File: src/rtl/mapper_pkg.sv
// Shared types and constants for the 256-OFDM mapper burst sequencer.
// bpc() gives coded bits per carrier for a WiMAX rate_id.
package mapper_pkg;

  typedef logic [4:0] rate_id_t;

  localparam rate_id_t RATE_ID_MAX  = 5'd6;
  localparam int       DATA_CAR_256 = 192;
  localparam int       PILOT_SP_256 = 25;

  typedef enum logic [1:0] {
    IDLE  = 2'd0,
    RUN   = 2'd1,
    FLUSH = 2'd2,
    DONE  = 2'd3
  } state_t;

  function automatic logic [2:0] bpc(input rate_id_t rid);
    logic [2:0] b;
    case (rid)
      5'd0:       b = 3'd1;
      5'd1, 5'd2: b = 3'd2;
      5'd3, 5'd4: b = 3'd4;
      default:    b = 3'd6;
    endcase
    return b;
  endfunction

endpackage

File: src/rtl/mapper_slot_cnt.sv
// Slot index within an OFDM symbol: wraps after SLOTS-1, flags first/last slot and pilot slots.
// Strobes are combinational with the current slot and only asserted while active.
module mapper_slot_cnt
  import mapper_pkg::*;
#(
  parameter int SLOTS    = DATA_CAR_256,
  parameter int PILOT_SP = PILOT_SP_256,
  parameter bit PILOT_EN = 1'b0
) (
  input  logic       clk,
  input  logic       reset,
  input  logic       active,
  input  logic       adv,
  input  logic       clear,
  output logic [7:0] car_idx,
  output logic       sym_start,
  output logic       sym_end,
  output logic       pilot_slot
);

  localparam logic [7:0] LAST = 8'(SLOTS - 1);
  localparam logic [7:0] SP   = 8'(PILOT_SP);
  localparam logic [7:0] HALF = 8'(PILOT_SP / 2);

  always_ff @(posedge clk or posedge reset) begin
    if (reset) begin
      car_idx <= '0;
    end else if (clear) begin
      car_idx <= '0;
    end else if (adv) begin
      car_idx <= (car_idx == LAST) ? 8'd0 : car_idx + 8'd1;
    end
  end

  assign sym_start  = active & (car_idx == 8'd0);
  assign sym_end    = active & (car_idx == LAST);
  // Without pilots PILOT_EN folds this to a constant 0.
  assign pilot_slot = active & PILOT_EN & ((car_idx % SP) == HALF);

endmodule

File: src/rtl/mapper_burst_ctrl.sv
// Burst sequencer for const_mapping: admits exactly the coded bits a burst needs and paces carriers downstream.
// Backpressure passes straight through (src_ready/map_out_ready); MAPCTL_PILOT_EN inserts pilot slots.
module mapper_burst_ctrl
  import mapper_pkg::*;
#(
  parameter int IN_BITS  = 2,
  parameter int SYM_W    = 8,
  parameter int DATA_CAR = DATA_CAR_256,
  parameter int PILOT_SP = PILOT_SP_256
) (
  input  logic             clk,
  input  logic             reset,
  input  logic             cfg_valid,
  output logic             cfg_ready,
  input  logic [4:0]       cfg_rate_id,
  input  logic [SYM_W-1:0] cfg_num_sym,
  output logic             cfg_err,
  input  logic             src_valid,
  output logic             src_ready,
  output logic             map_in_valid,
  input  logic             map_ready,
  output logic [4:0]       map_rate_id,
  input  logic             map_out_valid,
  output logic             map_out_ready,
  input  logic             dn_ready,
  output logic [7:0]       car_idx,
  output logic             sym_start,
  output logic             sym_end,
  output logic             pilot_slot,
  output logic             burst_done,
  output logic             busy
);

`ifdef MAPCTL_PILOT_EN
  localparam bit PILOT_EN = 1'b1;
`else
  localparam bit PILOT_EN = 1'b0;
`endif

  localparam int SLOTS = PILOT_EN ? DATA_CAR + DATA_CAR / (PILOT_SP - 1) : DATA_CAR;
  localparam int BL_W  = SYM_W + 11;
  localparam int CL_W  = SYM_W + 8;

  localparam logic [BL_W-1:0] IN_BITS_W = BL_W'(IN_BITS);
  localparam logic [CL_W-1:0] CAR_ONE   = CL_W'(1);

  state_t          state;
  logic [BL_W-1:0] bits_left;
  logic [CL_W-1:0] car_left;
  logic [BL_W-1:0] bits_init;
  logic [CL_W-1:0] car_init;
  logic [BL_W-1:0] bits_nxt;
  logic            admit_en;
  logic            drain;
  logic            src_fire;
  logic            car_fire;
  logic            slot_adv;
  logic            cfg_fire;

  assign admit_en  = (state == RUN);
  assign drain     = (state == RUN) || (state == FLUSH);
  assign cfg_ready = (state == IDLE);
  assign busy      = (state != IDLE);
  assign burst_done = (state == DONE);

  assign src_ready     = map_ready & admit_en;
  assign map_in_valid  = src_valid & admit_en;
  assign map_out_ready = dn_ready & drain & ~pilot_slot;

  assign cfg_fire = cfg_valid & cfg_ready;
  assign src_fire = src_valid & src_ready;
  assign car_fire = map_out_valid & map_out_ready;
  // Pilot slots carry no mapper output, so they advance on downstream readiness alone.
  assign slot_adv = drain & (pilot_slot ? dn_ready : car_fire);

  assign car_init  = CL_W'(cfg_num_sym) * CL_W'(DATA_CAR);
  assign bits_init = BL_W'(car_init) * BL_W'(bpc(cfg_rate_id));
  // A final partial beat is admitted whole; the mapper discards the surplus bits.
  assign bits_nxt  = (bits_left > IN_BITS_W) ? bits_left - IN_BITS_W : '0;

  always_ff @(posedge clk or posedge reset) begin
    if (reset) begin
      state       <= IDLE;
      bits_left   <= '0;
      car_left    <= '0;
      map_rate_id <= '0;
      cfg_err     <= 1'b0;
    end else begin
      cfg_err <= 1'b0;
      case (state)
        IDLE: begin
          if (cfg_valid) begin
            if (cfg_rate_id > RATE_ID_MAX) begin
              cfg_err <= 1'b1;
            end else begin
              map_rate_id <= cfg_rate_id;
              if (cfg_num_sym == '0) begin
                state <= DONE;
              end else begin
                bits_left <= bits_init;
                car_left  <= car_init;
                state     <= RUN;
              end
            end
          end
        end
        RUN, FLUSH: begin
          if (src_fire) bits_left <= bits_nxt;
          if (car_fire) car_left <= car_left - CAR_ONE;
          if (car_fire && car_left == CAR_ONE) begin
            state <= DONE;
          end else if (state == RUN && src_fire && bits_nxt == '0) begin
            state <= FLUSH;
          end
        end
        DONE: state <= IDLE;
        default: state <= IDLE;
      endcase
    end
  end

  mapper_slot_cnt #(
    .SLOTS    (SLOTS),
    .PILOT_SP (PILOT_SP),
    .PILOT_EN (PILOT_EN)
  ) u_slot_cnt (
    .clk        (clk),
    .reset      (reset),
    .active     (drain),
    .adv        (slot_adv),
    .clear      (cfg_fire),
    .car_idx    (car_idx),
    .sym_start  (sym_start),
    .sym_end    (sym_end),
    .pilot_slot (pilot_slot)
  );

endmodule

File: config.mk
export PLATFORM = ihp-sg13g2
export DESIGN_NAME = mapper_burst_ctrl
export DESIGN_NICKNAME = d
export VERILOG_FILES = /design/src/rtl/mapper_pkg.sv /design/src/rtl/mapper_slot_cnt.sv /design/src/rtl/mapper_burst_ctrl.sv
export SDC_FILE = /design/constraint.sdc
export NUM_CORES = 1
export LEC_CHECK = 0
export BUFFER_PORTS_ARGS = -buffer_cell sg13g2_buf_2
export CAP_MARGIN = 30
export CORE_MARGIN = 20
export CORE_UTILIZATION = 30
export CTS_BUF_LIST = sg13g2_buf_4 sg13g2_buf_8 sg13g2_buf_16
export DETAILED_ROUTE_END_ITERATION = 12
export PLACE_DENSITY = 0.45
export SYNTH_ARGS = -nofsm -noshare
export SYNTH_HDL_FRONTEND = slang
export SYNTH_SLANG_ARGS = --single-unit
export TNS_END_PERCENT = 20
File: constraint.sdc
create_clock -name clk -period 2.3 [get_ports clk]
set_clock_uncertainty 0.15 [all_clocks]
set_input_delay 0.115 -clock clk [delete_from_list [all_inputs] [get_ports clk]]
set_output_delay 0.115 -clock clk [all_outputs]
set_load 0.005 [all_outputs]
=== After elaboration in Yosys (flattened, before gate mapping) ===
Index checks and enable logic that the tools add are counted.

* Add/subtract/negate cells: 3
* Reduce and logical (&&, ||, !) cells: 19
* Shifts and indexed selects: 0
* Div/mod/pow operators: 0
* $mul: 2
* Order comparisons: 2
* Bitwise gates (word level): 10
* Equal/unequal tests: 15
* Multiplexer cells: 24

{| class="wikitable"
|+ Operators by type and width
! kind !! count
|-
| $mux W19 || 5
|-
| $mux W16 || 4
|-
| $pmux W19 S2 || 1
|-
| $pmux W16 S2 || 1
|-
| $mux W8 || 3
|-
| $gt A19 B2 Y1 const B || 1
|-
| $logic_not A19 Y1 || 1
|-
| $sub A19 B2 Y19 const B || 1
|-
| $eq A16 B1 Y1 const B || 1
|-
| $logic_not A8 Y1 || 2
|-
| $sub A16 B1 Y16 const B || 1
|-
| $mul A10 B3 Y13 || 1
|-
| $eq A5 B2 Y1 const B || 2
|-
| $mul A8 B2 Y10 const B || 1
|-
| $mux W2 || 5
|-
| $ne A2 B2 Y1 const B || 5
|-
| $reduce_and A5 Y1 || 2
|-
| $and A1 B1 Y1 || 9
|-
| $pmux W3 S3 || 1
|-
| $add A8 B1 Y8 const B || 1
|-
| $eq A8 B8 Y1 const B || 1
|-
| $pmux W2 S3 || 1
|-
| $reduce_and A3 Y1 || 2
|-
| $reduce_bool A2 Y1 || 3
|-
| other kinds (13) || 20
|}

* Bits of input ports: 20
* RAM bits: 0
* Logic and storage cells: 81
* ROM bits: 0
* Bits in latches: 0
* Memories kept: 0
* Flip-flop bits (word level): 51
* Output and inout bits: 23

=== Longest topological paths before layout ===
* Word-level depth: 8
* Gate-level depth with buffers: 13
* Mapped depth without buffers: 10

=== Cells and area by module ===
From an unflattened synthesis, not the netlist that was laid out.

* Cells, all modules: 578
* Area total of the unflattened synthesis: 7781.2 um^2

{| class="wikitable"
|+ By module, submodules not included
! module !! seq. area each (um^2) !! instances !! area an instance (um^2) !! cells an instance
|-
| mapper_burst_ctrl || 2106.5 || 1 || 7030.0 || 533
|-
| mapper_slot_cnt || 391.9 || 1 || 751.2 || 45
|}

=== Worst setup path before layout ===
No wires, ideal clock.

* Kind: input port to flip-flop
* Start: in cfg_num_sym[0]
* End: reg bits_left[16]
* Library setup time: 136 ps
* Stages: 12
* Buffers on the path: 2
* Data arrival time: 1825 ps
* Data required time: 2014 ps
* Path slack: 189 ps
* Path through: buf_16 > a21o_1 > buf_4 > a221oi_1 > xor2_1 > a221oi_1 > nor3_2 > a22oi_1 > a221oi_1 > mux2_2 > nor4_1 > a221oi_1

* Longest elaborated chain between the ends: 6
* Elaborated cells on any way between the ends: 9
* Classes of those cells: mul: 2; eq/ne: 1; mux: 4; reduce/logical: 2

{| class="wikitable"
|+ Ends and longest elaborated chain
! item !! RTL line !! text
|-
| start: declaration || mapper_burst_ctrl.sv:16 || <nowiki>input logic [SYM_W-1:0] cfg_num_sym,</nowiki>
|-
| $mul A8 B2 Y10 || mapper_burst_ctrl.sv:76 || <nowiki>assign car_init = CL_W'(cfg_num_sym) * CL_W'(DATA_CAR);</nowiki>
|-
| $mul A10 B3 Y13 || mapper_burst_ctrl.sv:77 || <nowiki>assign bits_init = BL_W'(car_init) * BL_W'(bpc(cfg_rate_id));</nowiki>
|-
| $mux W19 || mapper_burst_ctrl.sv:97 || <nowiki>if (cfg_num_sym == '0) begin</nowiki>
|-
| $mux W19 || mapper_burst_ctrl.sv:93 || <nowiki>if (cfg_rate_id > RATE_ID_MAX) begin</nowiki>
|-
| $mux W19 || mapper_burst_ctrl.sv:92 || <nowiki>if (cfg_valid) begin</nowiki>
|-
| $pmux W19 S2 || mapper_burst_ctrl.sv:90 || <nowiki>case (state)</nowiki>
|-
| end signal: assignment || mapper_burst_ctrl.sv:100 || <nowiki>bits_left <= bits_init;</nowiki>
|-
| end signal: assignment || mapper_burst_ctrl.sv:108 || <nowiki>if (src_fire) bits_left <= bits_nxt;</nowiki>
|-
| end: declaration || mapper_burst_ctrl.sv:48 || <nowiki>logic [BL_W-1:0] bits_left;</nowiki>
|}

Several ways; a longest one is shown, not always the timed one. The select of a mux whose other input is x is not followed.
A chain may end at the register's enable or synchronous reset.

=== Final worst setup path ===
Ends and elaborated chain as after synthesis.

==> impl_metrics.tcl <==
set metrics [dict create \
    status "finished clean" \
    syn_nets 558 \
    drt-total-wl_um 16300 \
    numClockSinks 51 \
    synthCells 538 \
    numCtsBuffers 9 \
    grt_usage_pct 5.75 \
    p_leak_nw 989 \
    relSlewSlack_pct 76.6 \
    grt_max_degree 9 \
    synth_top_area_share_pct 34.8 \
    ys_warn_count 1 \
    finalSetupViolCount 0 \
    worstMarginPinSlew_ns 0.586 \
    antenna_left 0 \
    start_kind "input port" \
    numPortBuffers 41 \
    htree_levels 3 \
    antenna_cells 0 \
    crit_chain "buf_2, buf_1, nand2_1, a21o_1, mux2_1, nand2_1, a221oi_1, nand2_1, a221oi_1, mux2_2, nor4_1, a221oi_1" \
    slowest_delay_ns 0.23 \
    first_pass_iters 4 \
    post_synth.cell_area_avg_um2 13.3 \
    peakVddDrop_uv 7370 \
    dieArea_um2 37900 \
    postCtsSetupRepairBufs 0 \
    core_um2 23300 \
    path_clk_slew_ns 0.03 \
    clk_latency_ns 0.18 \
    drv_fanout 0 \
    dp.final_hpwl_um 13200 \
    postCtsHoldBufs 0 \
    r2r-start "state[1]" \
    n_fill_cell 1591 \
    final_cells 610 \
    synth_most_common_cell "nand2_1" \
    required_ns 2.19 \
    drtIter0Drc 183 \
    vias 3918 \
    netlist_top_cells_area "dfrbpq_1 35%, o21ai_1 6.6%, nand2_1 5.7%, nor2_1 5.6%, a21oi_1 5.1%" \
    p_per_area_nw_per_um2 493 \
    post_drt_wl_per_cell_um 26.7 \
    viasPerCell 6.42 \
    grt_setup_unrepaired "false" \
    min_period_ns 2.03 \
    finalMaxSlewViolations 0 \
    start_util_pct 30.8 \
    grt_first_pass_wirelength_um 25600 \
    synth_top_area_cell "dfrbpq_1" \
    grt_overflow 0 \
    syn_to_final_growth_pct 9.59 \
    rr_endpoint "car_left[5]" \
    synth_seq_cells 51 \
    endpoint_kind "flop" \
    synth_area_um2 7170 \
    place.gp.congestion 0.513 \
    dp_cells 596 \
    hold_violations 0 \
    antenna_found_initial 0 \
    slowest_stage "a221oi_1" \
    hp-start "cfg_rate_id[1]" \
    io-pin-count 43 \
    cts_tree "done" \
    taps 0 \
    hp-class "in -> reg" \
    ctsResizeCount 0 \
    grt_pass1_vias 3960 \
    drc_errors 0 \
    finalCritPeriodShare_pct 88.4 \
    r2r_setup_slack_ns 0.37 \
    path_class "in -> reg" \
    cts_root_buf "buf_8" \
    max_freq_mhz 492 \
    worstPathArrival_ns 1.92 \
    layout-drive-gt1-share_pct 9.51 \
    synth_ff_type "dfrbpq_1" \
    layout.nets 627 \
    synth_common_cells "56 x nand2_1, 55 x nor2_1, 52 x o21ai_1, 51 x dfrbpq_1, 40 x a21oi_1" \
    reg2reg_depth 9 \
    ys_seq_area_share_pct 34.8 \
    num_rows 40 \
    maxCapViolations 0 \
    yosys.cell_types.count 35 \
    die_w_um 195 \
    die_y_um 195 \
    hold_depth 2 \
    clockBufferDepth 2 \
    tns_ns 0 \
    critPathMaxFanout 8 \
    min_to "map_rate_id[1]" \
]
-- routing by layer --
metal	wire length, um	GRT usage [%]	up-vias
Metal1	-	-	2054
Metal2	8110	13.4	1793
Metal3	7750	9.89	71
Metal4	407	0.0698	0
Metal5	0	0	-
-- cell families after synthesis --
family                    Yosys count  share of synthesized area, %
buffers and inverters              55                          6.15
DFF                                51                          34.8
muxes                              10                          2.56
xor gates and xnor gates           28                          5.67
other                               1                         0.101
AOI/OAI and AO/OA                 136                          19.2
and+or+nand+nor                   257                          31.5
-- where the power goes --
part | total [mW] | switching [mW] | internal (mW)
Combinational | 1.55 | 0.917 | 0.632
Clock | 0.529 | 0.233 | 0.295
Sequential | 1.79 | 0.165 | 1.63
-- cells in the final DEF, fill, tap and decap left out, types with 2 or more instances in the layout --
master	count
mux2_1	9
buf_1	49
nand3_1	15
nand2_1	56
or3_1	2
buf_8	11
xor2_1	14
inv_1	26
buf_2	41
and2_1	27
nor2_2	2
dfrbpq_1	51
nor2_1	55
o21ai_1	52
nand3b_1	4
xnor2_1	14
a221oi_1	11
nand4_1	8
and4_1	5
nor3_1	18
or2_1	12
nor4_1	14
a21oi_1	40
and3_1	6
a21o_1	13
nand2b_1	11
a22oi_1	20
nor2b_1	19
-- sequential cells by signal, summed over array words and instances (netlist names) --
register,count
bits_left,19
car_left,16
u_slot_cnt.car_idx,8
map_rate_id,5
state,2
cfg_err,1
-- area by class of cell --
cell class	count	area, um^2	share of cell area (%)
Clock buffer	9	212	2.70
Clock inverter	5	27.2	0.346
Inverter	21	114	1.45
Multi-Input combinational cell	431	4220	53.8
Sequential cell	51	2500	31.8
Tie cell	1	7.26	0.0924
Timing Repair Buffer	92	775	9.86
-- worst max-delay path: cells and delay by family --
kind | cells | cell delay [ns]
simple gates | 4 | 0.47
mux | 2 | 0.43
compound gates | 4 | 0.69
buf+inv | 2 | 0.21
-- metrics by stage --
| step | setup WS, ns | cell area [um^2] | hold WS (ns) | util, % | power (mW) |
|---|---|---|---|---|---|
| final | 0.267 | 7860 | 0.0124 | 33.7 | 3.87 |
| after global routing | 0.121 | 7860 | 0.0119 | 33.7 | 4.16 |
| after CTS | 0.294 | 7860 | 0.00224 | 33.7 | 3.91 |
| after detailed placement | 0.101 | 7620 | 0.116 | 32.7 | 3.37 |
| after global placement | 0.109 | 7620 | 0.113 | 32.7 | 3.37 |
| after floorplan | 0.189 | 7170 | 0.0963 | - | 2.86 |
-- worst max path at each step --
stage | startpoint | end | slack, ns | cells after the start
detailed placement | cfg_num_sym[0] | bits_left[16] | 0.10 | 12
CTS | cfg_num_sym[0] | bits_left[16] | 0.29 | 12
global route | cfg_num_sym[1] | bits_left[16] | 0.12 | 12
global placement | cfg_num_sym[1] | bits_left[17] | 0.11 | 13
floorplan | cfg_num_sym[0] | bits_left[16] | 0.19 | 12
finish | cfg_num_sym[0] | bits_left[16] | 0.27 | 12
No activity file was read; power rests on OpenSTA's default activity.
